The PDK used here is ASAP7 with modified .lib files: the timing, capacitance and power values were changed, while the .lef, .gds and wire RC files are unchanged. All results below are for the modified .lib, and differ from what the original PDK gives.

## config.mk

```make
export PLATFORM = asap7
export DESIGN_NAME = icb_arbt_rr
export DESIGN_NICKNAME = d
export VERILOG_FILES = /design/src/rtl/icb_arbt_rr_pkg.sv /design/src/rtl/icb_arbt_rr_fifo.sv /design/src/rtl/icb_arbt_rr.sv
export SDC_FILE = /design/constraint.sdc
export NUM_CORES = 1
export LEC_CHECK = 0
export ABC_AREA = 1
export BUFFER_PORTS_ARGS = -buffer_cell BUFx2_ASAP7_75t_R
export CORE_AREA = 1 1 29.1 29.3
export CORNER = WC
export DETAILED_ROUTE_END_ITERATION = 8
export DIE_AREA = 0 0 30.1 30.3
export GPL_TIMING_DRIVEN = 1
export SLEW_MARGIN = 5
export SYNTH_ARGS = -nofsm -noshare
export SYNTH_HDL_FRONTEND = slang
export SYNTH_SLANG_ARGS = --single-unit
export WC_NLDM_LIB_FILES = /design/modified/asap7sc7p5t_AO_RVT_SS_nldm_211120.lib /design/modified/asap7sc7p5t_INVBUF_RVT_SS_nldm_220122.lib /design/modified/asap7sc7p5t_OA_RVT_SS_nldm_211120.lib /design/modified/asap7sc7p5t_SIMPLE_RVT_SS_nldm_211120.lib /design/modified/asap7sc7p5t_SEQ_RVT_SS_nldm_220123.lib
```

## constraint.sdc

```tcl
# times in ps, capacitances in fF
create_clock -name clk -period 2010 [get_ports clk]
set_input_delay 502.5 -clock clk [delete_from_list [all_inputs] [get_ports clk]]
set_output_delay 502.5 -clock clk [all_outputs]
set_load 1 [all_outputs]
```

## src/rtl/icb_arbt_rr_pkg.sv

```systemverilog
// Shared definitions for the ICB round-robin/priority arbiter.
package icb_arbt_rr_pkg;

    localparam int ARBT_PRIO = 0;
    localparam int ARBT_RR   = 1;

    // Index width that never collapses to zero bits.
    function automatic int clog2_min1(input int n);
        return (n <= 2) ? 1 : $clog2(n);
    endfunction

endpackage

```

## src/rtl/icb_arbt_rr_fifo.sv

```systemverilog
// Small synchronous FIFO holding the ids of commands awaiting their response.
module icb_arbt_rr_fifo
    import icb_arbt_rr_pkg::*;
#(
    parameter int CUT_READY = 1,
    parameter int DP        = 2,
    parameter int DW        = 2
) (
    input  logic          clk,
    input  logic          rst,
    input  logic          i_vld,
    output logic          i_rdy,
    input  logic [DW-1:0] i_dat,
    output logic          o_vld,
    input  logic          o_rdy,
    output logic [DW-1:0] o_dat
);
    localparam int PW = clog2_min1(DP);
    localparam int CW = clog2_min1(DP + 1);

    logic [DW-1:0] mem [DP];
    logic [PW-1:0] wptr;
    logic [PW-1:0] rptr;
    logic [CW-1:0] cnt;
    logic          full;
    logic          push;
    logic          pop;

    assign full  = (cnt == CW'(DP));
    assign o_vld = (cnt != '0);
    // With CUT_READY a full FIFO refuses writes even while it is being drained.
    assign i_rdy = (CUT_READY != 0) ? ~full : (~full | o_rdy);
    assign push  = i_vld & i_rdy;
    assign pop   = o_vld & o_rdy;
    assign o_dat = mem[rptr];

    always_ff @(posedge clk or negedge rst) begin
        if (!rst) begin
            wptr <= '0;
            rptr <= '0;
            cnt  <= '0;
        end else begin
            if (push) wptr <= (wptr == PW'(DP - 1)) ? '0 : wptr + 1'b1;
            if (pop)  rptr <= (rptr == PW'(DP - 1)) ? '0 : rptr + 1'b1;
            if (push && !pop)      cnt <= cnt + 1'b1;
            else if (pop && !push) cnt <= cnt - 1'b1;
        end
    end

    always_ff @(posedge clk) begin
        if (push) mem[wptr] <= i_dat;
    end

endmodule

```

## src/rtl/icb_arbt_rr.sv

```systemverilog
// N-to-1 ICB arbiter: fixed-priority or round-robin command grant, in-order response routing.
module icb_arbt_rr
    import icb_arbt_rr_pkg::*;
#(
    parameter int AW              = 32,
    parameter int DW              = 64,
    parameter int USR_W           = 1,
    parameter int ARBT_NUM        = 4,
    parameter int ARBT_SCHEME     = 1,
    parameter int FIFO_DP         = 2,
    parameter int ALLOW_0CYCL_RSP = 1
) (
    input  logic                        clk,
    input  logic                        rst,
    input  logic [ARBT_NUM-1:0]         i_bus_icb_cmd_vld,
    output logic [ARBT_NUM-1:0]         i_bus_icb_cmd_rdy,
    input  logic [ARBT_NUM-1:0]         i_bus_icb_cmd_read,
    input  logic [ARBT_NUM*AW-1:0]      i_bus_icb_cmd_addr,
    input  logic [ARBT_NUM*DW-1:0]      i_bus_icb_cmd_wdata,
    input  logic [ARBT_NUM*DW/8-1:0]    i_bus_icb_cmd_wmask,
    input  logic [ARBT_NUM*USR_W-1:0]   i_bus_icb_cmd_usr,
    output logic [ARBT_NUM-1:0]         i_bus_icb_rsp_vld,
    input  logic [ARBT_NUM-1:0]         i_bus_icb_rsp_rdy,
    output logic [ARBT_NUM-1:0]         i_bus_icb_rsp_err,
    output logic [ARBT_NUM*DW-1:0]      i_bus_icb_rsp_rdata,
    output logic [ARBT_NUM*USR_W-1:0]   i_bus_icb_rsp_usr,
    output logic                        o_icb_cmd_vld,
    input  logic                        o_icb_cmd_rdy,
    output logic                        o_icb_cmd_read,
    output logic [AW-1:0]               o_icb_cmd_addr,
    output logic [DW-1:0]               o_icb_cmd_wdata,
    output logic [DW/8-1:0]             o_icb_cmd_wmask,
    output logic [USR_W-1:0]            o_icb_cmd_usr,
    input  logic                        o_icb_rsp_vld,
    output logic                        o_icb_rsp_rdy,
    input  logic                        o_icb_rsp_err,
    input  logic [DW-1:0]               o_icb_rsp_rdata,
    input  logic [USR_W-1:0]            o_icb_rsp_usr
);
    localparam int IDW = clog2_min1(ARBT_NUM);
    localparam int MW  = DW / 8;

    assign i_bus_icb_rsp_err   = {ARBT_NUM{o_icb_rsp_err}};
    assign i_bus_icb_rsp_rdata = {ARBT_NUM{o_icb_rsp_rdata}};
    assign i_bus_icb_rsp_usr   = {ARBT_NUM{o_icb_rsp_usr}};

    generate
        if (ARBT_NUM == 1) begin : g_pass
            assign o_icb_cmd_vld     = i_bus_icb_cmd_vld;
            assign i_bus_icb_cmd_rdy = o_icb_cmd_rdy;
            assign o_icb_cmd_read    = i_bus_icb_cmd_read;
            assign o_icb_cmd_addr    = i_bus_icb_cmd_addr;
            assign o_icb_cmd_wdata   = i_bus_icb_cmd_wdata;
            assign o_icb_cmd_wmask   = i_bus_icb_cmd_wmask;
            assign o_icb_cmd_usr     = i_bus_icb_cmd_usr;
            assign i_bus_icb_rsp_vld = o_icb_rsp_vld;
            assign o_icb_rsp_rdy     = i_bus_icb_rsp_rdy;
        end else begin : g_arb
            logic           held;
            logic [IDW-1:0] held_id;
            logic [IDW-1:0] rr_ptr;
            logic [IDW-1:0] pick;
            logic [IDW-1:0] idx;
            logic [IDW-1:0] winner;
            logic [IDW-1:0] head;
            logic [IDW-1:0] route;
            logic           winner_vld;
            logic           fifo_rdy;
            logic           fifo_vld;
            logic           route_ok;
            logic           hs_cmd;
            logic           hs_rsp;
            logic           bypass;
            logic           push;
            logic           pop;

            // Scan downward so the earliest port in scan order is the last (winning) assignment.
            always_comb begin
                pick = '0;
                idx  = '0;
                if (ARBT_SCHEME == ARBT_RR) begin
                    pick = rr_ptr;
                    for (int i = ARBT_NUM - 1; i >= 0; i--) begin
                        idx = IDW'((int'(rr_ptr) + i) % ARBT_NUM);
                        if (i_bus_icb_cmd_vld[idx]) pick = idx;
                    end
                end else begin
                    for (int i = ARBT_NUM - 1; i >= 0; i--) begin
                        if (i_bus_icb_cmd_vld[IDW'(i)]) pick = IDW'(i);
                    end
                end
            end

            assign winner     = held ? held_id : pick;
            assign winner_vld = i_bus_icb_cmd_vld[winner];
            assign o_icb_cmd_vld = rst & winner_vld & fifo_rdy;
            assign hs_cmd     = o_icb_cmd_vld & o_icb_cmd_rdy;

            assign o_icb_cmd_read  = i_bus_icb_cmd_read[winner];
            assign o_icb_cmd_addr  = i_bus_icb_cmd_addr[int'(winner)*AW +: AW];
            assign o_icb_cmd_wdata = i_bus_icb_cmd_wdata[int'(winner)*DW +: DW];
            assign o_icb_cmd_wmask = i_bus_icb_cmd_wmask[int'(winner)*MW +: MW];
            assign o_icb_cmd_usr   = i_bus_icb_cmd_usr[int'(winner)*USR_W +: USR_W];

            // An empty FIFO routes to the current winner only when zero-cycle responses are allowed.
            assign route_ok = fifo_vld | (ALLOW_0CYCL_RSP != 0);
            assign route    = fifo_vld ? head : winner;
            assign o_icb_rsp_rdy = rst & route_ok & i_bus_icb_rsp_rdy[route];
            assign hs_rsp   = o_icb_rsp_vld & o_icb_rsp_rdy;

            always_comb begin
                i_bus_icb_cmd_rdy = '0;
                i_bus_icb_rsp_vld = '0;
                for (int k = 0; k < ARBT_NUM; k++) begin
                    i_bus_icb_cmd_rdy[IDW'(k)] = rst & o_icb_cmd_rdy & fifo_rdy & (winner == IDW'(k));
                    i_bus_icb_rsp_vld[IDW'(k)] = rst & route_ok & o_icb_rsp_vld & (route == IDW'(k));
                end
            end

            assign bypass = ~fifo_vld & hs_cmd & hs_rsp;
            assign push   = hs_cmd & ~bypass;
            assign pop    = hs_rsp & fifo_vld;

            always_ff @(posedge clk or negedge rst) begin
                if (!rst) begin
                    held    <= 1'b0;
                    held_id <= '0;
                    rr_ptr  <= '0;
                end else if (hs_cmd) begin
                    held   <= 1'b0;
                    rr_ptr <= (winner == IDW'(ARBT_NUM - 1)) ? '0 : winner + 1'b1;
                end else if (o_icb_cmd_vld) begin
                    held    <= 1'b1;
                    held_id <= winner;
                end
            end

            icb_arbt_rr_fifo #(
                .CUT_READY (1),
                .DP        (FIFO_DP),
                .DW        (IDW)
            ) u_fifo (
                .clk   (clk),
                .rst   (rst),
                .i_vld (push),
                .i_rdy (fifo_rdy),
                .i_dat (winner),
                .o_vld (fifo_vld),
                .o_rdy (pop),
                .o_dat (head)
            );
        end
    endgenerate

endmodule

```

## asap7_excerpts/config.mk

```make
# Some lines of asap7/config.mk
# The design's config.mk overrides what is set with ?=.
export DONT_USE_CELLS          = *x1p*_ASAP7* *xp*_ASAP7*
export DONT_USE_CELLS          += SDF* ICG*
export IO_PLACER_H             ?= M4
export IO_PLACER_V             ?= M5
export MIN_ROUTING_LAYER       ?= M2
export MIN_CLK_ROUTING_LAYER   ?= M4
export MAX_ROUTING_LAYER       ?= M7
```

## asap7_excerpts/tech.lef

```lef
# Some lines of asap7/lef/asap7_tech_1x_201209.lef
LAYER M2
  TYPE ROUTING ;
  DIRECTION HORIZONTAL ;
  WIDTH 0.018 ;
  PITCH 0.045 0.036 ;
END M2
LAYER M3
  TYPE ROUTING ;
  DIRECTION VERTICAL ;
  PITCH 0.036 ;
  WIDTH 0.018 ;
END M3
LAYER M4
  TYPE ROUTING ;
  DIRECTION HORIZONTAL ;
  PITCH 0.048 ;
  WIDTH 0.024 ;
END M4
LAYER M5
  TYPE ROUTING ;
  DIRECTION VERTICAL ;
  PITCH 0.048 ;
  WIDTH 0.024 ;
END M5
LAYER M6
  TYPE ROUTING ;
  DIRECTION HORIZONTAL ;
  PITCH 0.064 ;
  WIDTH 0.032 ;
END M6
LAYER M7
  TYPE ROUTING ;
  DIRECTION VERTICAL ;
  PITCH 0.064 ;
  WIDTH 0.032 ;
  TYPE ROUTING ;
  DIRECTION VERTICAL ;
END M7
# Some lines of asap7/lef/asap7sc7p5t_28_R_1x_220121a.lef
SITE asap7sc7p5t
  CLASS CORE ;
  SIZE 0.054 BY 0.270 ;
END asap7sc7p5t
```

## asap7_excerpts/setRC.tcl

```tcl
# Some lines of asap7/setRC.tcl
# kohm/um and fF/um, for estimates until the routed wires are extracted.
set_layer_rc -layer M2 -resistance 4.62311E-02 -capacitance 1.84542E-01
set_layer_rc -layer M3 -resistance 3.63251E-02 -capacitance 1.53955E-01
set_layer_rc -layer M4 -resistance 2.03083E-02 -capacitance 1.89434E-01
set_layer_rc -layer M5 -resistance 1.93005E-02 -capacitance 1.71593E-01
set_layer_rc -layer M6 -resistance 1.18619E-02 -capacitance 1.76146E-01
set_layer_rc -layer M7 -resistance 1.25311E-02 -capacitance 1.47030E-01
set_wire_rc -signal -resistance 3.23151E-02 -capacitance 1.73323E-01
set_wire_rc -clock -resistance 5.13971E-02 -capacitance 1.44549E-01
```

## asap7_excerpts/modified/cells.lib

```liberty
/* modified .lib: these are not the original PDK's values */
/* An excerpt, not the whole library; the values are the modified ones that the flow read. Cells:
   for some kinds of gate, the type with the most instances after synthesis of the first run. It
   also covers part of the worst setup path after layout of the first run. Some of that path's arcs
   have their delay table, with only the index points near the path's slews and loads. Where several
   tables fit an arc's edges, the slowest sets its delay; tables that set no delay on this path are
   left out. Further tables are examples, with their first few index points only. Units and nominal
   conditions, the same in each file, are given once. Everything else is left out. */
/* /design/modified/asap7sc7p5t_AO_RVT_SS_nldm_211120.lib (modified) */
library (asap7sc7p5t_AO_RVT_SS_nldm_211120) {
  delay_model : table_lookup;
  capacitive_load_unit (1,ff);
  leakage_power_unit : "1pW";
  time_unit : "1ps";
  voltage_unit : "1V";
  nom_voltage : 0.63;
  lu_table_template (delay_template_7x7_x1) {
    variable_1 : input_net_transition;
    variable_2 : total_output_net_capacitance;
  }
  power_lut_template (power_template_7x7_x1) {
    variable_1 : input_transition_time;
    variable_2 : total_output_net_capacitance;
  }
  cell (AO221x1_ASAP7_75t_R) {
    area : 0.1458;
    leakage_power () {
      value : 2608.45;
    }
    pin (Y) {
      direction : output;
      function : "(A1 * A2) + (B1 * B2) + (C)";
      internal_power () {
        related_pin : "C";
        when : "(!A1 * !A2 * !B1 * !B2)";
        rise_power (power_template_7x7_x1) {
          index_1 ("5, 10");
          index_2 ("0.72, 1.44");
          values ( \
            "0.072355, 0.0748515", \
            "0.0712059, 0.0737645" \
          );
        }
      }
    }
    pin (A1) {
      direction : input;
      capacitance : 0.45027;
    }
    pin (A2) {
      direction : input;
      capacitance : 0.416808;
    }
    pin (B1) {
      direction : input;
      capacitance : 0.498166;
    }
    pin (B2) {
      direction : input;
      capacitance : 0.464593;
    }
    pin (C) {
      direction : input;
      capacitance : 0.461332;
    }
  }
  cell (AOI21x1_ASAP7_75t_R) {
    area : 0.11664;
    pin (Y) {
      direction : output;
      function : "(!A1 * !B) + (!A2 * !B)";
      timing () {
        related_pin : "A2";
        timing_sense : negative_unate;
        timing_type : combinational;
        cell_rise (delay_template_7x7_x1) {
          index_1 ("5, 10, 20");
          index_2 ("11.52, 23.04");
          values ( \
            "74.1235, 138.925", \
            "75.4131, 140.224", \
            "77.7675, 142.631" \
          );
        }
      }
    }
    pin (A1) {
      direction : input;
      capacitance : 1.06033;
    }
    pin (A2) {
      direction : input;
      capacitance : 0.911913;
    }
    pin (B) {
      direction : input;
      capacitance : 1.09834;
    }
  }
}
/* /design/modified/asap7sc7p5t_INVBUF_RVT_SS_nldm_220122.lib (modified) */
library (asap7sc7p5t_INVBUF_RVT_SS_nldm_211120) {
  lu_table_template (delay_template_7x7_x1) {
    variable_1 : input_net_transition;
    variable_2 : total_output_net_capacitance;
  }
  power_lut_template (power_template_7x7_x1) {
    variable_1 : input_transition_time;
    variable_2 : total_output_net_capacitance;
  }
  cell (BUFx2_ASAP7_75t_R) {
    area : 0.0729;
    leakage_power () {
      value : 2942;
    }
    pin (Y) {
      direction : output;
      function : "A";
      timing () {
        related_pin : "A";
        timing_sense : positive_unate;
        timing_type : combinational;
        cell_fall (delay_template_7x7_x1) {
          index_1 ("5, 10, 20, 40");
          index_2 ("1.44, 2.88, 5.76");
          values ( \
            "39.3201, 45.919, 57.1364", \
            "41.6659, 48.2436, 59.477", \
            "46.8009, 53.4019, 64.6202", \
            "56.7847, 63.3966, 74.5703" \
          );
        }
      }
      internal_power () {
        related_pin : "A";
        rise_power (power_template_7x7_x1) {
          index_1 ("5, 10, 20");
          index_2 ("1.44, 2.88");
          values ( \
            "0.14515, 0.151761", \
            "0.143143, 0.149533", \
            "0.138729, 0.144143" \
          );
        }
      }
    }
    pin (A) {
      direction : input;
      capacitance : 0.440655;
    }
  }
  cell (INVx1_ASAP7_75t_R) {
    area : 0.04374;
    leakage_power () {
      value : 968.806;
    }
    pin (Y) {
      direction : output;
      function : "!A";
      timing () {
        related_pin : "A";
        timing_sense : negative_unate;
        timing_type : combinational;
        cell_rise (delay_template_7x7_x1) {
          index_1 ("20, 40");
          index_2 ("0.72, 1.44, 2.88");
          values ( \
            "23.5755, 31.0446, 45.4392", \
            "31.2599, 41.5806, 57.204" \
          );
        }
      }
    }
    pin (A) {
      direction : input;
      capacitance : 0.584554;
    }
  }
}
/* /design/modified/asap7sc7p5t_OA_RVT_SS_nldm_211120.lib (modified) */
library (asap7sc7p5t_OA_RVT_SS_nldm_211120) {
  lu_table_template (delay_template_7x7_x1) {
    variable_1 : input_net_transition;
    variable_2 : total_output_net_capacitance;
  }
  power_lut_template (power_template_7x7_x1) {
    variable_1 : input_transition_time;
    variable_2 : total_output_net_capacitance;
  }
  cell (OA21x2_ASAP7_75t_R) {
    area : 0.10206;
    leakage_power () {
      value : 3643.69;
    }
    pin (Y) {
      direction : output;
      function : "(A1 * B) + (A2 * B)";
      timing () {
        related_pin : "A2";
        timing_sense : positive_unate;
        timing_type : combinational;
        cell_fall (delay_template_7x7_x1) {
          index_1 ("160, 320");
          index_2 ("1.44, 2.88, 5.76");
          values ( \
            "81.1109, 87.7898, 98.3674", \
            "101.935, 109.308, 120.617" \
          );
        }
      }
      internal_power () {
        related_pin : "B";
        when : "(!A1 * A2)";
        rise_power (power_template_7x7_x1) {
          index_1 ("5, 10");
          index_2 ("1.44, 2.88");
          values ( \
            "0.133524, 0.13939", \
            "0.131656, 0.137315" \
          );
        }
      }
    }
    pin (A1) {
      direction : input;
      capacitance : 0.513005;
    }
    pin (A2) {
      direction : input;
      capacitance : 0.542924;
    }
    pin (B) {
      direction : input;
      capacitance : 0.531608;
    }
  }
}
/* /design/modified/asap7sc7p5t_SIMPLE_RVT_SS_nldm_211120.lib (modified) */
library (asap7sc7p5t_SIMPLE_RVT_SS_nldm_211120) {
  lu_table_template (delay_template_7x7_x1) {
    variable_1 : input_net_transition;
    variable_2 : total_output_net_capacitance;
  }
  cell (AND2x2_ASAP7_75t_R) {
    area : 0.08748;
    leakage_power () {
      value : 5668.73;
    }
    pin (Y) {
      direction : output;
      function : "(A * B)";
      timing () {
        related_pin : "A";
        timing_sense : positive_unate;
        timing_type : combinational;
        cell_rise (delay_template_7x7_x1) {
          index_1 ("5, 10");
          index_2 ("1.44, 2.88, 5.76");
          values ( \
            "30.3148, 36.3933, 47.0993", \
            "31.8425, 37.9179, 48.6314" \
          );
        }
      }
    }
    pin (A) {
      direction : input;
      capacitance : 0.357997;
    }
    pin (B) {
      direction : input;
      capacitance : 0.39231;
    }
  }
  cell (NAND2x1_ASAP7_75t_R) {
    area : 0.08748;
    leakage_power () {
      value : 2304.97;
    }
    pin (Y) {
      direction : output;
      function : "(!A) + (!B)";
      timing () {
        related_pin : "B";
        timing_sense : negative_unate;
        timing_type : combinational;
        cell_rise (delay_template_7x7_x1) {
          index_1 ("20, 40");
          index_2 ("0.72, 1.44, 2.88");
          values ( \
            "18.2499, 23.2125, 33.1416", \
            "24.0297, 30.5632, 40.7914" \
          );
        }
      }
    }
    pin (A) {
      direction : input;
      capacitance : 0.739919;
    }
    pin (B) {
      direction : input;
      capacitance : 0.739555;
    }
  }
  cell (NOR2x1_ASAP7_75t_R) {
    area : 0.08748;
    leakage_power () {
      value : 2366.93;
    }
    pin (Y) {
      direction : output;
      function : "(!A * !B)";
      timing () {
        related_pin : "B";
        timing_sense : negative_unate;
        timing_type : combinational;
        cell_fall (delay_template_7x7_x1) {
          index_1 ("40, 80");
          index_2 ("0.72, 1.44, 2.88");
          values ( \
            "22.6575, 28.3819, 37.3227", \
            "30.6833, 38.7428, 51.0123" \
          );
        }
      }
    }
    pin (A) {
      direction : input;
      capacitance : 0.808576;
    }
    pin (B) {
      direction : input;
      capacitance : 0.821862;
    }
  }
  cell (TIEHIx1_ASAP7_75t_R) {
    area : 0.04374;
    leakage_power () {
      value : 1.48965;
    }
    pin (H) {
      direction : output;
      function : "1";
    }
  }
  cell (XOR2x2_ASAP7_75t_R) {
    area : 0.16038;
    leakage_power () {
      value : 5463.94;
    }
    pin (Y) {
      direction : output;
      function : "(A * !B) + (!A * B)";
      timing () {
        related_pin : "A";
        timing_sense : positive_unate;
        timing_type : combinational;
        when : "!B";
        cell_fall (delay_template_7x7_x1) {
          index_1 ("20, 40");
          index_2 ("1.44, 2.88");
          values ( \
            "37.8018, 42.592", \
            "43.3539, 48.0893" \
          );
        }
      }
    }
    pin (A) {
      direction : input;
      capacitance : 0.8642;
    }
    pin (B) {
      direction : input;
      capacitance : 0.919179;
    }
  }
}
/* /design/modified/asap7sc7p5t_SEQ_RVT_SS_nldm_220123.lib (modified) */
library (asap7sc7p5t_SEQ_RVT_SS_nldm_220123) {
  lu_table_template (delay_template_7x7) {
    variable_1 : input_net_transition;
    variable_2 : total_output_net_capacitance;
  }
  cell (DFFASRHQNx1_ASAP7_75t_R) {
    area : 0.37908;
    leakage_power () {
      value : 7608.34;
    }
    pin (QN) {
      direction : output;
      function : "IQN";
      timing () {
        related_pin : "CLK";
        timing_sense : non_unate;
        timing_type : rising_edge;
        cell_rise (delay_template_7x7) {
          index_1 ("5, 10, 20");
          index_2 ("0.72, 1.44, 2.88");
          values ( \
            "73.9029, 81.8711, 95.0839", \
            "75.708, 83.6906, 96.8997", \
            "79.352, 87.3422, 100.553" \
          );
        }
      }
    }
    pin (CLK) {
      direction : input;
      capacitance : 0.525118;
    }
    pin (D) {
      direction : input;
      capacitance : 0.638651;
    }
    pin (RESETN) {
      direction : input;
      capacitance : 0.85187;
    }
    pin (SETN) {
      direction : input;
      capacitance : 1.24196;
    }
    ff (IQN,IQNN) {
      clear : "!SETN";
      clocked_on : "CLK";
      next_state : "!D";
      preset : "!RESETN";
    }
  }
}
```

(results with the modified .lib)
# ---- The excerpt's cells in the synthesized netlist of the first run
# lib_cell n total_area_um2
set synth_cell_usage {}
lappend synth_cell_usage {BUFx2 327 23.838}
lappend synth_cell_usage {OA21x2 213 21.739}
lappend synth_cell_usage {AO221x1 106 15.455}
lappend synth_cell_usage {AOI21x1 27 3.149}
lappend synth_cell_usage {NAND2x1 23 2.012}
lappend synth_cell_usage {INVx1 20 0.875}
lappend synth_cell_usage {NOR2x1 11 0.962}
lappend synth_cell_usage {AND2x2 10 0.875}
lappend synth_cell_usage {DFFASRHQNx1 9 3.412}
lappend synth_cell_usage {XOR2x2 4 0.642}
lappend synth_cell_usage {TIEHIx1 1 0.044}
lappend synth_cell_usage {{types not in the excerpt (19)} 49 6.051}
lappend synth_cell_usage {{all cells} 800 79.053}

# ---- Cell delays on the worst setup path of the routed design of the first run
# Loads are pin plus wire capacitance. Wire resistance can move a delay away from a plain table lookup.
dict set report layout_path_start {
  kind {input port to output port}
  port_arrival_ps 502.5
}
# lib_cell arc edges wire_delay_in_ps input_slew_ps load_fF arc_delay_ps
set layout_arcs {}
lappend layout_arcs {BUFx2 A->Y fall->fall 0.0 0.1 2.44 41.6}
lappend layout_arcs {INVx1 A->Y fall->rise 0.1 28.4 1.76 38.8}
lappend layout_arcs {NOR2x1 B->Y rise->fall 0.1 50.6 1.04 27.5}
lappend layout_arcs {OAI21x1 A2->Y fall->rise 0.1 54.3 1.86 38.8}
lappend layout_arcs {NAND2x1 A->Y rise->fall 0.1 50.7 1.89 27.5}
lappend layout_arcs {NAND2x1 B->Y fall->rise 0.2 29.8 1.10 24.1}
lappend layout_arcs {AOI21x1 A2->Y rise->fall 0.1 34.1 1.73 20.1}
lappend layout_arcs {XOR2x2 A->Y fall->fall 0.1 24.6 0.96 37.5}
lappend layout_arcs {AOI21x1 A2->Y fall->rise 0.1 15.7 12.84 82.8}
lappend layout_arcs {INVx6 A->Y rise->fall 2.7 177.4 39.99 126.1}
lappend layout_arcs {BUFx6f A->Y fall->fall 5.5 207.2 39.63 121.9}
lappend layout_arcs {OA21x2 A2->Y fall->fall 40.7 176.6 0.51 78.9}
lappend layout_arcs {AO221x1 C->Y fall->fall 0.0 22.6 2.11 51.7}
lappend layout_arcs {BUFx2 A->Y fall->fall 0.5 31.3 1.18 51.2}
dict set report layout_capture {
  arrival_ps 1321.5
  required_ps 1507.5
  path_slack_ps 186.0
}

(results with the modified .lib)
==> results of run 1 <==
[how the worst max path moves through the flow]
stage | endpoint | slack (ps) | cells past startpoint
global route | o_icb_cmd_addr[3] | 130 | 14
finish | o_icb_cmd_wdata[32] | 186 | 14
CTS | o_icb_cmd_addr[3] | 177 | 14
floorplan | o_icb_cmd_wdata[35] | 463 | 14
detailed placement | o_icb_cmd_addr[3] | 173 | 14
global placement | o_icb_cmd_usr | 171 | 14
[area by class of cell]
cell class / count / share of cell area [%]
multi-input cells: 430 / 46.5
repair buffers: 562 / 39.7
flip-flops and latches: 13 / 4.35
well taps: 261 / 7.23
clock buffers: 4 / 0.582
inverters: 24 / 1.11
tie cells: 13 / 0.540
[critical path: stages]
cell and delay [ps]:
BUFx2 42, INVx1 39, NOR2x1 28, OAI21x1 39, NAND2x1 27, NAND2x1 24, AOI21x1 20, XOR2x2 37
AOI21x1 83, INVx6 126, BUFx6f 122, OA21x2 79, AO221x1 52, BUFx2 51
[placed cells by master (no fill, tap or decap), types with 2 or more instances in the layout]
master,Yosys,final
NOR2x1,11,11
INVx2,4,3
TIEHIx1,1,9
OA21x2,213,213
INVx1,20,20
XOR2x2,4,4
BUFx6f,2,10
AO21x1,12,12
AOI21x1,27,27
DFFHQNx1,4,4
AND3x1,2,2
BUFx8,0,3
XNOR2x2,2,2
BUFx3,1,6
DFFASRHQNx1,9,9
NAND3x1,2,2
AO221x1,106,106
TIELOx1,1,4
NAND2x1,23,23
BUFx2,327,547
AND2x2,10,10
OAI21x1,10,10
[synthesized netlist by cell type]
cell | n | area [µm²]
BUFx2 | 327 | 23.8
OA21x2 | 213 | 21.7
AO221x1 | 106 | 15.5
AOI21x1 | 27 | 3.15
NAND2x1 | 23 | 2.01
INVx1 | 20 | 0.875
AO21x1 | 12 | 1.05
NOR2x1 | 11 | 0.962
AND2x2 | 10 | 0.875
OAI21x1 | 10 | 1.17
DFFASRHQNx1 | 9 | 3.41
DFFHQNx1 | 4 | 1.17
INVx2 | 4 | 0.233
XOR2x2 | 4 | 0.642
AND3x1 | 2 | 0.175
BUFx6f | 2 | 0.292
NAND3x1 | 2 | 0.321
XNOR2x2 | 2 | 0.321
AND2x4 | 1 | 0.146
AND4x1 | 1 | 0.102
AND5x1 | 1 | 0.117
AO32x1 | 1 | 0.117
AOI211x1 | 1 | 0.175
BUFx3 | 1 | 0.0875
BUFx4f | 1 | 0.117
NOR2x2 | 1 | 0.146
NOR3x1 | 1 | 0.160
OA211x2 | 1 | 0.117
TIEHIx1 | 1 | 0.0437
TIELOx1 | 1 | 0.0437
[metal layers]
metal  up-vias  part of all wire [%]  global-route usage (%)
M1        3118                     -                       -
M2        4588                    28                    12.7
M3        1187                    38                    12.2
M4         654                    20                    6.62
M5          99                    13                    5.29
M6           8                   1.3                   0.979
M7           -                     0                       0
[sequential cells by signal, indices dropped and copies added (netlist names)]
| signal | flops |
|---|---|
| g_arb.held_id | 2 |
| g_arb.u_fifo.wptr | 1 |
| g_arb.held | 1 |
| g_arb.u_fifo.cnt | 2 |
| g_arb.u_fifo.mem | 4 |
| g_arb.u_fifo.rptr | 1 |
| g_arb.rr_ptr | 2 |
[through the flow]
step / util (%) / worst slack [ps] / instance area [µm²] / hold WS, ps
2_1_floorplan: - / 463 / 79.5 / 97.6
6_report: 13.4 / 186 / 105 / 103
5_1_grt: 13.4 / 130 / 105 / 109
3_5_place_dp: 13.3 / 173 / 105 / 102
3_3_place_gp: 13.3 / 171 / 104 / 102
4_1_cts: 13.4 / 177 / 105 / 103
[logic make-up after synthesis]
family / count (synthesis) / synth area share (%)
compound gates: 371 / 54.4
xor+xnor: 6 / 1.22
buf+inv: 355 / 32.2
flops: 13 / 5.79
other cells: 2 / 0.111
simple gates: 53 / 6.34
==> flow_metrics.py, run 1 <==
metrics = {
    "cts": {
        "hold_buffers": 0,
        "clkTransAtPathRegs_ps": 27,
        "postCtsSetupRepairBufs": 0,
        "cts_max_path_buffers": 2,
        "numCtsBuffers": 3,
        "clock-root-buffer": "BUFx8",
        "cts_resized": 0,
        "clock-sinks": 13,
        "cts_htree_levels": 1,
        "cts_tree": "built",
        "clock_latency_ps": 89,
    },
    "worst_setup_path": {
        "r2r-end": "g_arb.u_fifo.cnt[0]",
        "crit_type": "in2out",
        "critical_path_required_ps": 1508,
        "end_kind": "output pin",
        "startpoint": "i_bus_icb_cmd_vld[2]",
        "r2r-start": "g_arb.rr_ptr[0]",
        "rrSetupSlack_ps": 1010,
        "cp-start-kind": "input port",
        "cp_max_fo": 51,
        "cp.arrival_ps": 1321,
        "reg2reg_depth": 16,
    },
    "yosys": {
        "avgSynthCellArea_um2": 0.0988,
        "synth_seq_cells": 13,
        "synth.distinct_cells": 30,
        "syn_inst": 800,
        "yosys_warnings": 1,
        "yosysSeqAreaShare_pct": 5.79,
        "syn_area_um2": 79.1,
    },
    "sta": {
        "rsz0062_at_grt": "no",
        "post-route-min-period_ps": 1824,
        "maxSlewViolCount": 0,
        "slew_headroom_pct": 8.07,
        "finalSetupViolCount": 0,
        "period_share_pct": 90.7,
        "hold_violations": 0,
        "finClkSkew_ps": 2.41,
        "fin_tns_setup_ps": 0,
        "worstMarginPinSlew_ps": 294,
        "fmax_mhz": 548,
    },
    "final_layout": {
        "fin_cells": 1307,
        "area_delta_synth_final_pct": 33.1,
        "fillers": 3308,
        "finalNetCount": 1549,
        "regArea_um2": 4.58,
        "multi_input_area_um2": 48.9,
        "drive_gt1_share_pct": 76.7,
        "n_antenna_cell": 0,
    },
    "worst_hold_path": {
        "whs_path_depth": 3,
        "hold_class": "reg2reg",
        "holdPathEnd": "g_arb.u_fifo.mem[1][1]",
        "min_from": "g_arb.u_fifo.mem[1][1]",
    },
    "drt": {
        "wire_per_inst_um": 4.63,
        "ant_nets": 0,
        "dr.pass1.iters": 4,
        "wl_m2_um": 1700,
        "dr_wl_m3_um": 2270,
        "routed_wl_um": 6050,
        "vias_per_cell": 7.39,
        "wl_m4_um": 1230,
        "vias": 9654,
        "drt_iter0_drc": 373,
        "drc": 0,
    },
    "floorplan": {
        "placementRows": 104,
        "num_io_pins": 882,
        "die_area_um2": 912,
        "initial_core_util_pct": 10.0,
        "fp.dieW_um": 30.1,
        "core_um2": 787,
        "die_y_um": 30.3,
    },
    "flow_run": {
        "cap_violations": 0,
    },
    "outcome": {
        "outcome": "completed",
    },
    "global_route": {
        "grt_usage_pct": 7.42,
        "grt_max_degree": 52,
        "grt_pass1_vias": 8696,
        "grt_pass1_wl_um": 7550,
        "grt_overflow": 0,
    },
    "placed_design": {
        "gp_congestion": 0.653,
        "port_buffers": 547,
        "place_inst": 1303,
        "dp_hpwl_um": 5370,
    },
}
Power of run 1 is left out: the tool's default activity adds up to more than one toggle a clock period on the data nets, which glitch-free logic cannot reach.
==> run 2, diff against run 1 <==
--- a/config.mk
+++ b/config.mk
@@ -6,12 +6,15 @@
 export NUM_CORES = 1
 export LEC_CHECK = 0
 export ABC_AREA = 1
-export BUFFER_PORTS_ARGS = -buffer_cell BUFx2_ASAP7_75t_R
+export CELL_PAD_IN_SITES_DETAIL_PLACEMENT = 1
+export CELL_PAD_IN_SITES_GLOBAL_PLACEMENT = 1
 export CORE_AREA = 1 1 29.1 29.3
 export CORNER = WC
 export DETAILED_ROUTE_END_ITERATION = 8
 export DIE_AREA = 0 0 30.1 30.3
+export DONT_BUFFER_PORTS = 1
 export GPL_TIMING_DRIVEN = 1
+export PLACE_DENSITY_LB_ADDON = 0.1
 export SLEW_MARGIN = 5
 export SYNTH_ARGS = -nofsm -noshare
 export SYNTH_HDL_FRONTEND = slang
(results with the modified .lib)
==> run 2 against run 1 <==
- non-clock buffer count is 548 lower
- sequential share of layout area up 2.7 points
- flip-flop and latch count did not move
- die area stayed put
==> flow_metrics.py, run 2 (synthesis gave the netlist of run 1 again) <==
metrics = {
    "outcome": {
        "outcome": "completed",
    },
    "floorplan": {
        "num_io_pins": 882,
        "fp.dieW_um": 30.1,
        "die_y_um": 30.3,
        "die_area_um2": 912,
        "initial_core_util_pct": 10.0,
        "core_um2": 787,
        "placementRows": 104,
    },
    "sta": {
        "fin_tns_setup_ps": 0,
        "rsz0062_at_grt": "no",
        "slew_headroom_pct": 19.0,
        "hold_violations": 0,
        "period_share_pct": 82.8,
        "post-route-min-period_ps": 1665,
        "whs_ps": 105,
        "finClkSkew_ps": 2.76,
        "maxSlewViolCount": 0,
        "worstMarginPinSlew_ps": 259,
        "finalSetupViolCount": 0,
        "fmax_mhz": 601,
    },
    "placed_design": {
        "port_buffers": 0,
        "dp_hpwl_um": 3570,
        "placement.cell_area_um2": 64.7,
        "gp_congestion": 0.572,
    },
    "worst_setup_path": {
        "crit_type": "in2out",
        "cp.arrival_ps": 1163,
        "cp_max_fo": 43,
        "slowest_delay_ps": 110,
        "path_buf_inv": 3,
        "crit_chain": "INVx1, NOR2x1, OAI21x1, NAND2x1, NAND2x1, AOI21x1, XOR2x2, AOI21x1, BUFx6f, AND2x2, BUFx3, AO221x1",
        "end_kind": "output pin",
        "cpMaxStageDelayCell": "BUFx3",
        "cp-start-kind": "input port",
        "critPathTopFamily": "buffers and inverters",
        "critical_path_required_ps": 1508,
    },
    "final_layout": {
        "final_cell_area_um2": 65.2,
        "fillers": 3124,
        "n_antenna_cell": 0,
        "layout_commonest_cell": "OA21x2",
        "multi_input_area_um2": 48.9,
        "area_delta_synth_final_pct": -17.5,
        "regMostFlops": "g_arb.u_fifo.mem",
        "regArea_um2": 4.58,
        "largest_reg_flops": 4,
        "finalNetCount": 1001,
        "drive_gt1_share_pct": 50.8,
        "mostFrequentLayoutCells": "OA21x2, AO221x1, AOI21x1",
    },
    "drt": {
        "vias_per_cell": 8.92,
        "dr.pass1.iters": 4,
        "vias": 6772,
        "wire_per_inst_um": 5.45,
        "drc": 0,
        "routed_wl_um": 4140,
        "ant_nets": 0,
        "drt_iter0_drc": 364,
    },
    "global_route": {
        "grt_pass1_vias": 6367,
        "grt_max_degree": 64,
        "grt_overflow": 0,
        "grt_usage_pct": 4.95,
        "grt_pass1_wl_um": 5250,
    },
    "cts": {
        "cts_max_path_buffers": 2,
        "clkTransAtPathRegs_ps": 30,
        "hold_buffers": 0,
        "numCtsBuffers": 3,
        "cts_resized": 0,
        "clock-root-buffer": "BUFx8",
        "clock_latency_ps": 91,
        "cts_tree": "built",
        "clock-sinks": 13,
        "cts_htree_levels": 1,
        "postCtsSetupRepairBufs": 0,
    },
    "worst_hold_path": {
        "hold_class": "reg2reg",
    },
    "flow_run": {
        "cap_violations": 0,
    },
}
-- run 2: changes by cell type in the layout (fill, tap and decap cells not counted) --
cell,previous run,this run
INVx1,20,21
BUFx3,6,4
BUFx2,547,0
-- run 2: cell type report --
type,count,area share [%]
flip-flops and latches,13,7.02
clock inverters,1,0.0670
multi-input cells,430,75.0
well taps,261,11.7
tie cells,13,0.872
repair buffers,14,2.77
clock buffers,3,0.804
inverters,24,1.79
-- run 2: routing by layer --
layer  GRT usage, %  wire [µm]
M2             8.11       1220
M3             8.02       1480
M4             4.23        742
M5             3.65        564
M6             1.61        127
M7                0          0
-- run 2: path summary, 6_finish.rpt --
path | start | to | slack (ps) | cells after the start
worst max-delay path | i_bus_icb_cmd_vld[2] | o_icb_cmd_wdata[33] | 345 | 12
worst min-delay path | g_arb.u_fifo.mem[1][1] | g_arb.u_fifo.mem[1][1] | 105 | 3
worst max register to register | g_arb.rr_ptr[0] | g_arb.u_fifo.cnt[1] | 998 | 16
worst min register to register | g_arb.u_fifo.mem[1][1] | g_arb.u_fifo.mem[1][1] | 105 | 3
max in group asynchronous | rst | g_arb.u_fifo.wptr | 1620 | 0
min in group asynchronous | rst | g_arb.rr_ptr[1] | 377 | 0
-- run 2: worst reg2reg max path, stage delays in order (launching register included) --
cell	delay (ps)
DFFASRHQNx1	161
INVx2	104
NAND2x1	55
NAND3x1	24
NAND2x1	35
INVx2	27
AOI21x1	23
XOR2x2	40
AOI21x1	77
INVx6	121
NAND2x1	54
AOI21x1	29
OAI21x1	91
NOR2x1	68
NAND2x1	32
NOR2x1	28
NOR2x2	21
-- run 2: through the flow --
| stage | worst slack, ps | util (%) | instances |
|---|---|---|---|
| after floorplan | 463 | - | 811 |
| after global placement | 337 | 8.22 | 755 |
| after detailed placement | 336 | 8.22 | 755 |
| after CTS | 336 | 8.29 | 759 |
| after global routing | 304 | 8.29 | 759 |
| final | 345 | 8.29 | 759 |
Power of run 2 is left out for the same reason.
==> run 3, diff against run 2 <==
--- a/config.mk
+++ b/config.mk
@@ -5,13 +5,13 @@
 export SDC_FILE = /design/constraint.sdc
 export NUM_CORES = 1
 export LEC_CHECK = 0
-export ABC_AREA = 1
+export ABC_AREA = 0
 export CELL_PAD_IN_SITES_DETAIL_PLACEMENT = 1
 export CELL_PAD_IN_SITES_GLOBAL_PLACEMENT = 1
-export CORE_AREA = 1 1 29.1 29.3
+export CORE_AREA = 1 1 29.5 29.7
 export CORNER = WC
 export DETAILED_ROUTE_END_ITERATION = 8
-export DIE_AREA = 0 0 30.1 30.3
+export DIE_AREA = 0 0 30.5 30.7
 export DONT_BUFFER_PORTS = 1
 export GPL_TIMING_DRIVEN = 1
 export PLACE_DENSITY_LB_ADDON = 0.1
==> constraint.sdc (replaced) <==
# times in ps, capacitances in fF
create_clock -name clk -period 1727 [get_ports clk]
set_input_delay 431.75 -clock clk [delete_from_list [all_inputs] [get_ports clk]]
set_output_delay 431.75 -clock clk [all_outputs]
set_load 1 [all_outputs]
(results with the modified .lib)
==> run 3 against run 2 <==
- setup slack got worse by 58 ps
- cell area rose by 25%
- die area rose by 2.7%
==> flow_metrics.py, run 3 <==
metrics = {
    "worst_setup_path": {
        "crit_type": "in2out",
        "rrSetupSlack_ps": 921,
        "cp-start-kind": "input port",
        "slowest_delay_ps": 147,
        "critPathTopFamily": "compound AO/OA/AOI/OAI gates",
        "critical_path_required_ps": 1295,
        "end_kind": "output pin",
        "cpMaxStageDelayCell": "BUFx6f",
        "cp_max_fo": 60,
        "cp.arrival_ps": 1008,
        "path_buf_inv": 2,
        "crit_chain": "INVx2, OR2x2, AO21x1, NAND3x1, AO21x2, BUFx6f, AO221x1, OA21x2",
    },
    "yosys": {
        "synth_seq_cells": 13,
        "yosysSeqAreaShare_pct": 4.70,
        "yosys_warnings": 1,
        "syn_area_um2": 97.3,
        "avgSynthCellArea_um2": 0.0947,
        "synth_most_common_cell": "BUFx2",
        "synth.area.top_cells": "BUFx2, AND2x2, AO221x1",
        "synth.top_cell.area_share_pct": 26.7,
        "synth_top_area_cell": "BUFx2",
        "syn_inst": 1028,
        "synth.distinct_cells": 35,
        "ys_top_cells_by_count": "BUFx2, AND2x2, AO21x1, OA21x2, AO221x1",
        "async_reset_ff_share_pct": 69.2,
        "synthFlopType": "DFFASRHQNx1",
    },
    "final_layout": {
        "area_delta_synth_final_pct": -16.1,
        "fillers": 3402,
        "final_cell_area_um2": 81.7,
        "layout_commonest_cell": "AND2x2",
        "regMostFlops": "g_arb.u_fifo.mem",
        "largest_reg_flops": 4,
        "finalNetCount": 1202,
        "drive_gt1_share_pct": 54.1,
        "n_antenna_cell": 0,
        "mostFrequentLayoutCells": "AND2x2, AO21x1, OA21x2",
        "fin_cells": 965,
    },
    "placed_design": {
        "gp_congestion": 0.571,
        "place_ws_ps": 279,
        "dp_hpwl_um": 3660,
        "place_inst": 961,
        "placement.cell_area_um2": 81.1,
        "port_buffers": 0,
    },
    "outcome": {
        "outcome": "completed",
    },
    "drt": {
        "ant_nets": 0,
        "routed_wl_um": 4500,
        "vias": 8146,
        "drc": 0,
        "drt_iter0_drc": 322,
        "wire_per_inst_um": 4.66,
        "vias_per_cell": 8.44,
        "dr.pass1.iters": 4,
    },
    "sta": {
        "maxSlewViolCount": 0,
        "period_share_pct": 83.4,
        "finalSetupViolCount": 0,
        "post-route-min-period_ps": 1440,
        "worstMarginPinSlew_ps": 234,
        "fin_tns_setup_ps": 0,
        "slew_headroom_pct": 27.0,
        "hold_violations": 0,
        "fmax_mhz": 695,
        "rsz0062_at_grt": "no",
        "fin_ws_ps": 287,
        "finClkSkew_ps": 2.70,
    },
    "cts": {
        "numCtsBuffers": 3,
        "cts_max_path_buffers": 2,
        "clkTransAtPathRegs_ps": 30,
        "hold_buffers": 0,
        "cts_resized": 0,
        "clock_latency_ps": 91,
        "postCtsSetupRepairBufs": 0,
        "clock-sinks": 13,
        "cts_htree_levels": 1,
        "clock-root-buffer": "BUFx8",
        "cts_tree": "built",
    },
    "floorplan": {
        "die_area_um2": 936,
        "die_y_um": 30.7,
        "core_um2": 814,
        "num_io_pins": 882,
        "placementRows": 106,
        "initial_core_util_pct": 12.0,
        "fp.dieW_um": 30.5,
    },
    "flow_run": {
        "cap_violations": 0,
    },
    "global_route": {
        "grt_pass1_wl_um": 5800,
        "grt_overflow": 0,
        "grt_max_degree": 74,
        "grt_usage_pct": 5.25,
        "grt_pass1_vias": 7715,
    },
    "worst_hold_path": {
        "hold_class": "reg2reg",
    },
}
==> run 3: cell count changes after synthesis, moves of 4 or more <==
cell,previous run,this run
OAI21x1,10,4
BUFx2,327,357
AOI21x1,27,6
NAND2x1,23,16
OR2x2,0,5
OA211x2,1,5
OA21x2,213,118
NOR2x1,11,7
INVx1,20,14
AND2x2,10,220
XOR2x2,4,0
AO21x1,12,121
==> run 3: worst paths after layout <==
| path | start | end | cells after the start |
|---|---|---|---|
| min in group asynchronous | rst | g_arb.u_fifo.rptr | 0 |
| min reg2reg | g_arb.u_fifo.mem[0][0] | g_arb.u_fifo.mem[0][0] | 1 |
| max in group asynchronous | rst | g_arb.u_fifo.rptr | 0 |
| min | g_arb.u_fifo.mem[0][0] | g_arb.u_fifo.mem[0][0] | 1 |
| max reg2reg | g_arb.rr_ptr[1] | g_arb.u_fifo.mem[0][0] | 9 |
| max | i_bus_icb_cmd_vld[3] | o_icb_cmd_wdata[24] | 8 |
==> run 3: layer usage <==
| layer | routed length, µm | track usage [%] |
|---|---|---|
| M2 | 1420 | 9.39 |
| M3 | 1660 | 8.78 |
| M4 | 717 | 3.95 |
| M5 | 608 | 3.55 |
| M6 | 90 | 1.07 |
| M7 | 0 | 0 |
==> run 3: cell families (layout without fill, tap and decap cells) <==
family / count (synthesis) / in the layout / synth area share, %
AO/OA/AOI/OAI: 371 / 371 / 42.7
XOR/XNOR: 4 / 4 / 0.674
buffers and inverters: 377 / 37 / 28.0
flip-flops: 13 / 13 / 4.70
other: 2 / 13 / 0.0899
AND/OR/NAND/NOR: 261 / 261 / 23.8
==> run 3: metrics by stage <==
step                utilization, %  hold slack, ps
floorplan                        -            70.6
detailed placement            9.96            75.2
CTS                           10.0            77.6
finish                        10.0            77.0
global route                  10.0            78.9
global placement              9.96            77.4
==> run 3: cell type report <==
type | count | area [µm²] | area share, %
multi-input combinational | 636 | 65.4 | 80.1
sequential | 13 | 4.58 | 5.61
clock inverter | 1 | 0.0437 | 0.0536
clock buffer | 3 | 0.525 | 0.643
inverter | 15 | 0.671 | 0.821
timing repair buffer | 18 | 2.10 | 2.57
tap | 266 | 7.76 | 9.50
tie | 13 | 0.569 | 0.696
==> run 3: worst reg2reg max path: stages, from the launching register on <==
cell	delay [ps]
DFFASRHQNx1	132
INVx1	71
AO221x1	44
AO21x2	107
NAND2x1	72
OA211x2	85
OR4x2	158
NOR2x1	54
OAI21x1	41
AOI21x1	23
Power of run 3 is left out for the same reason.
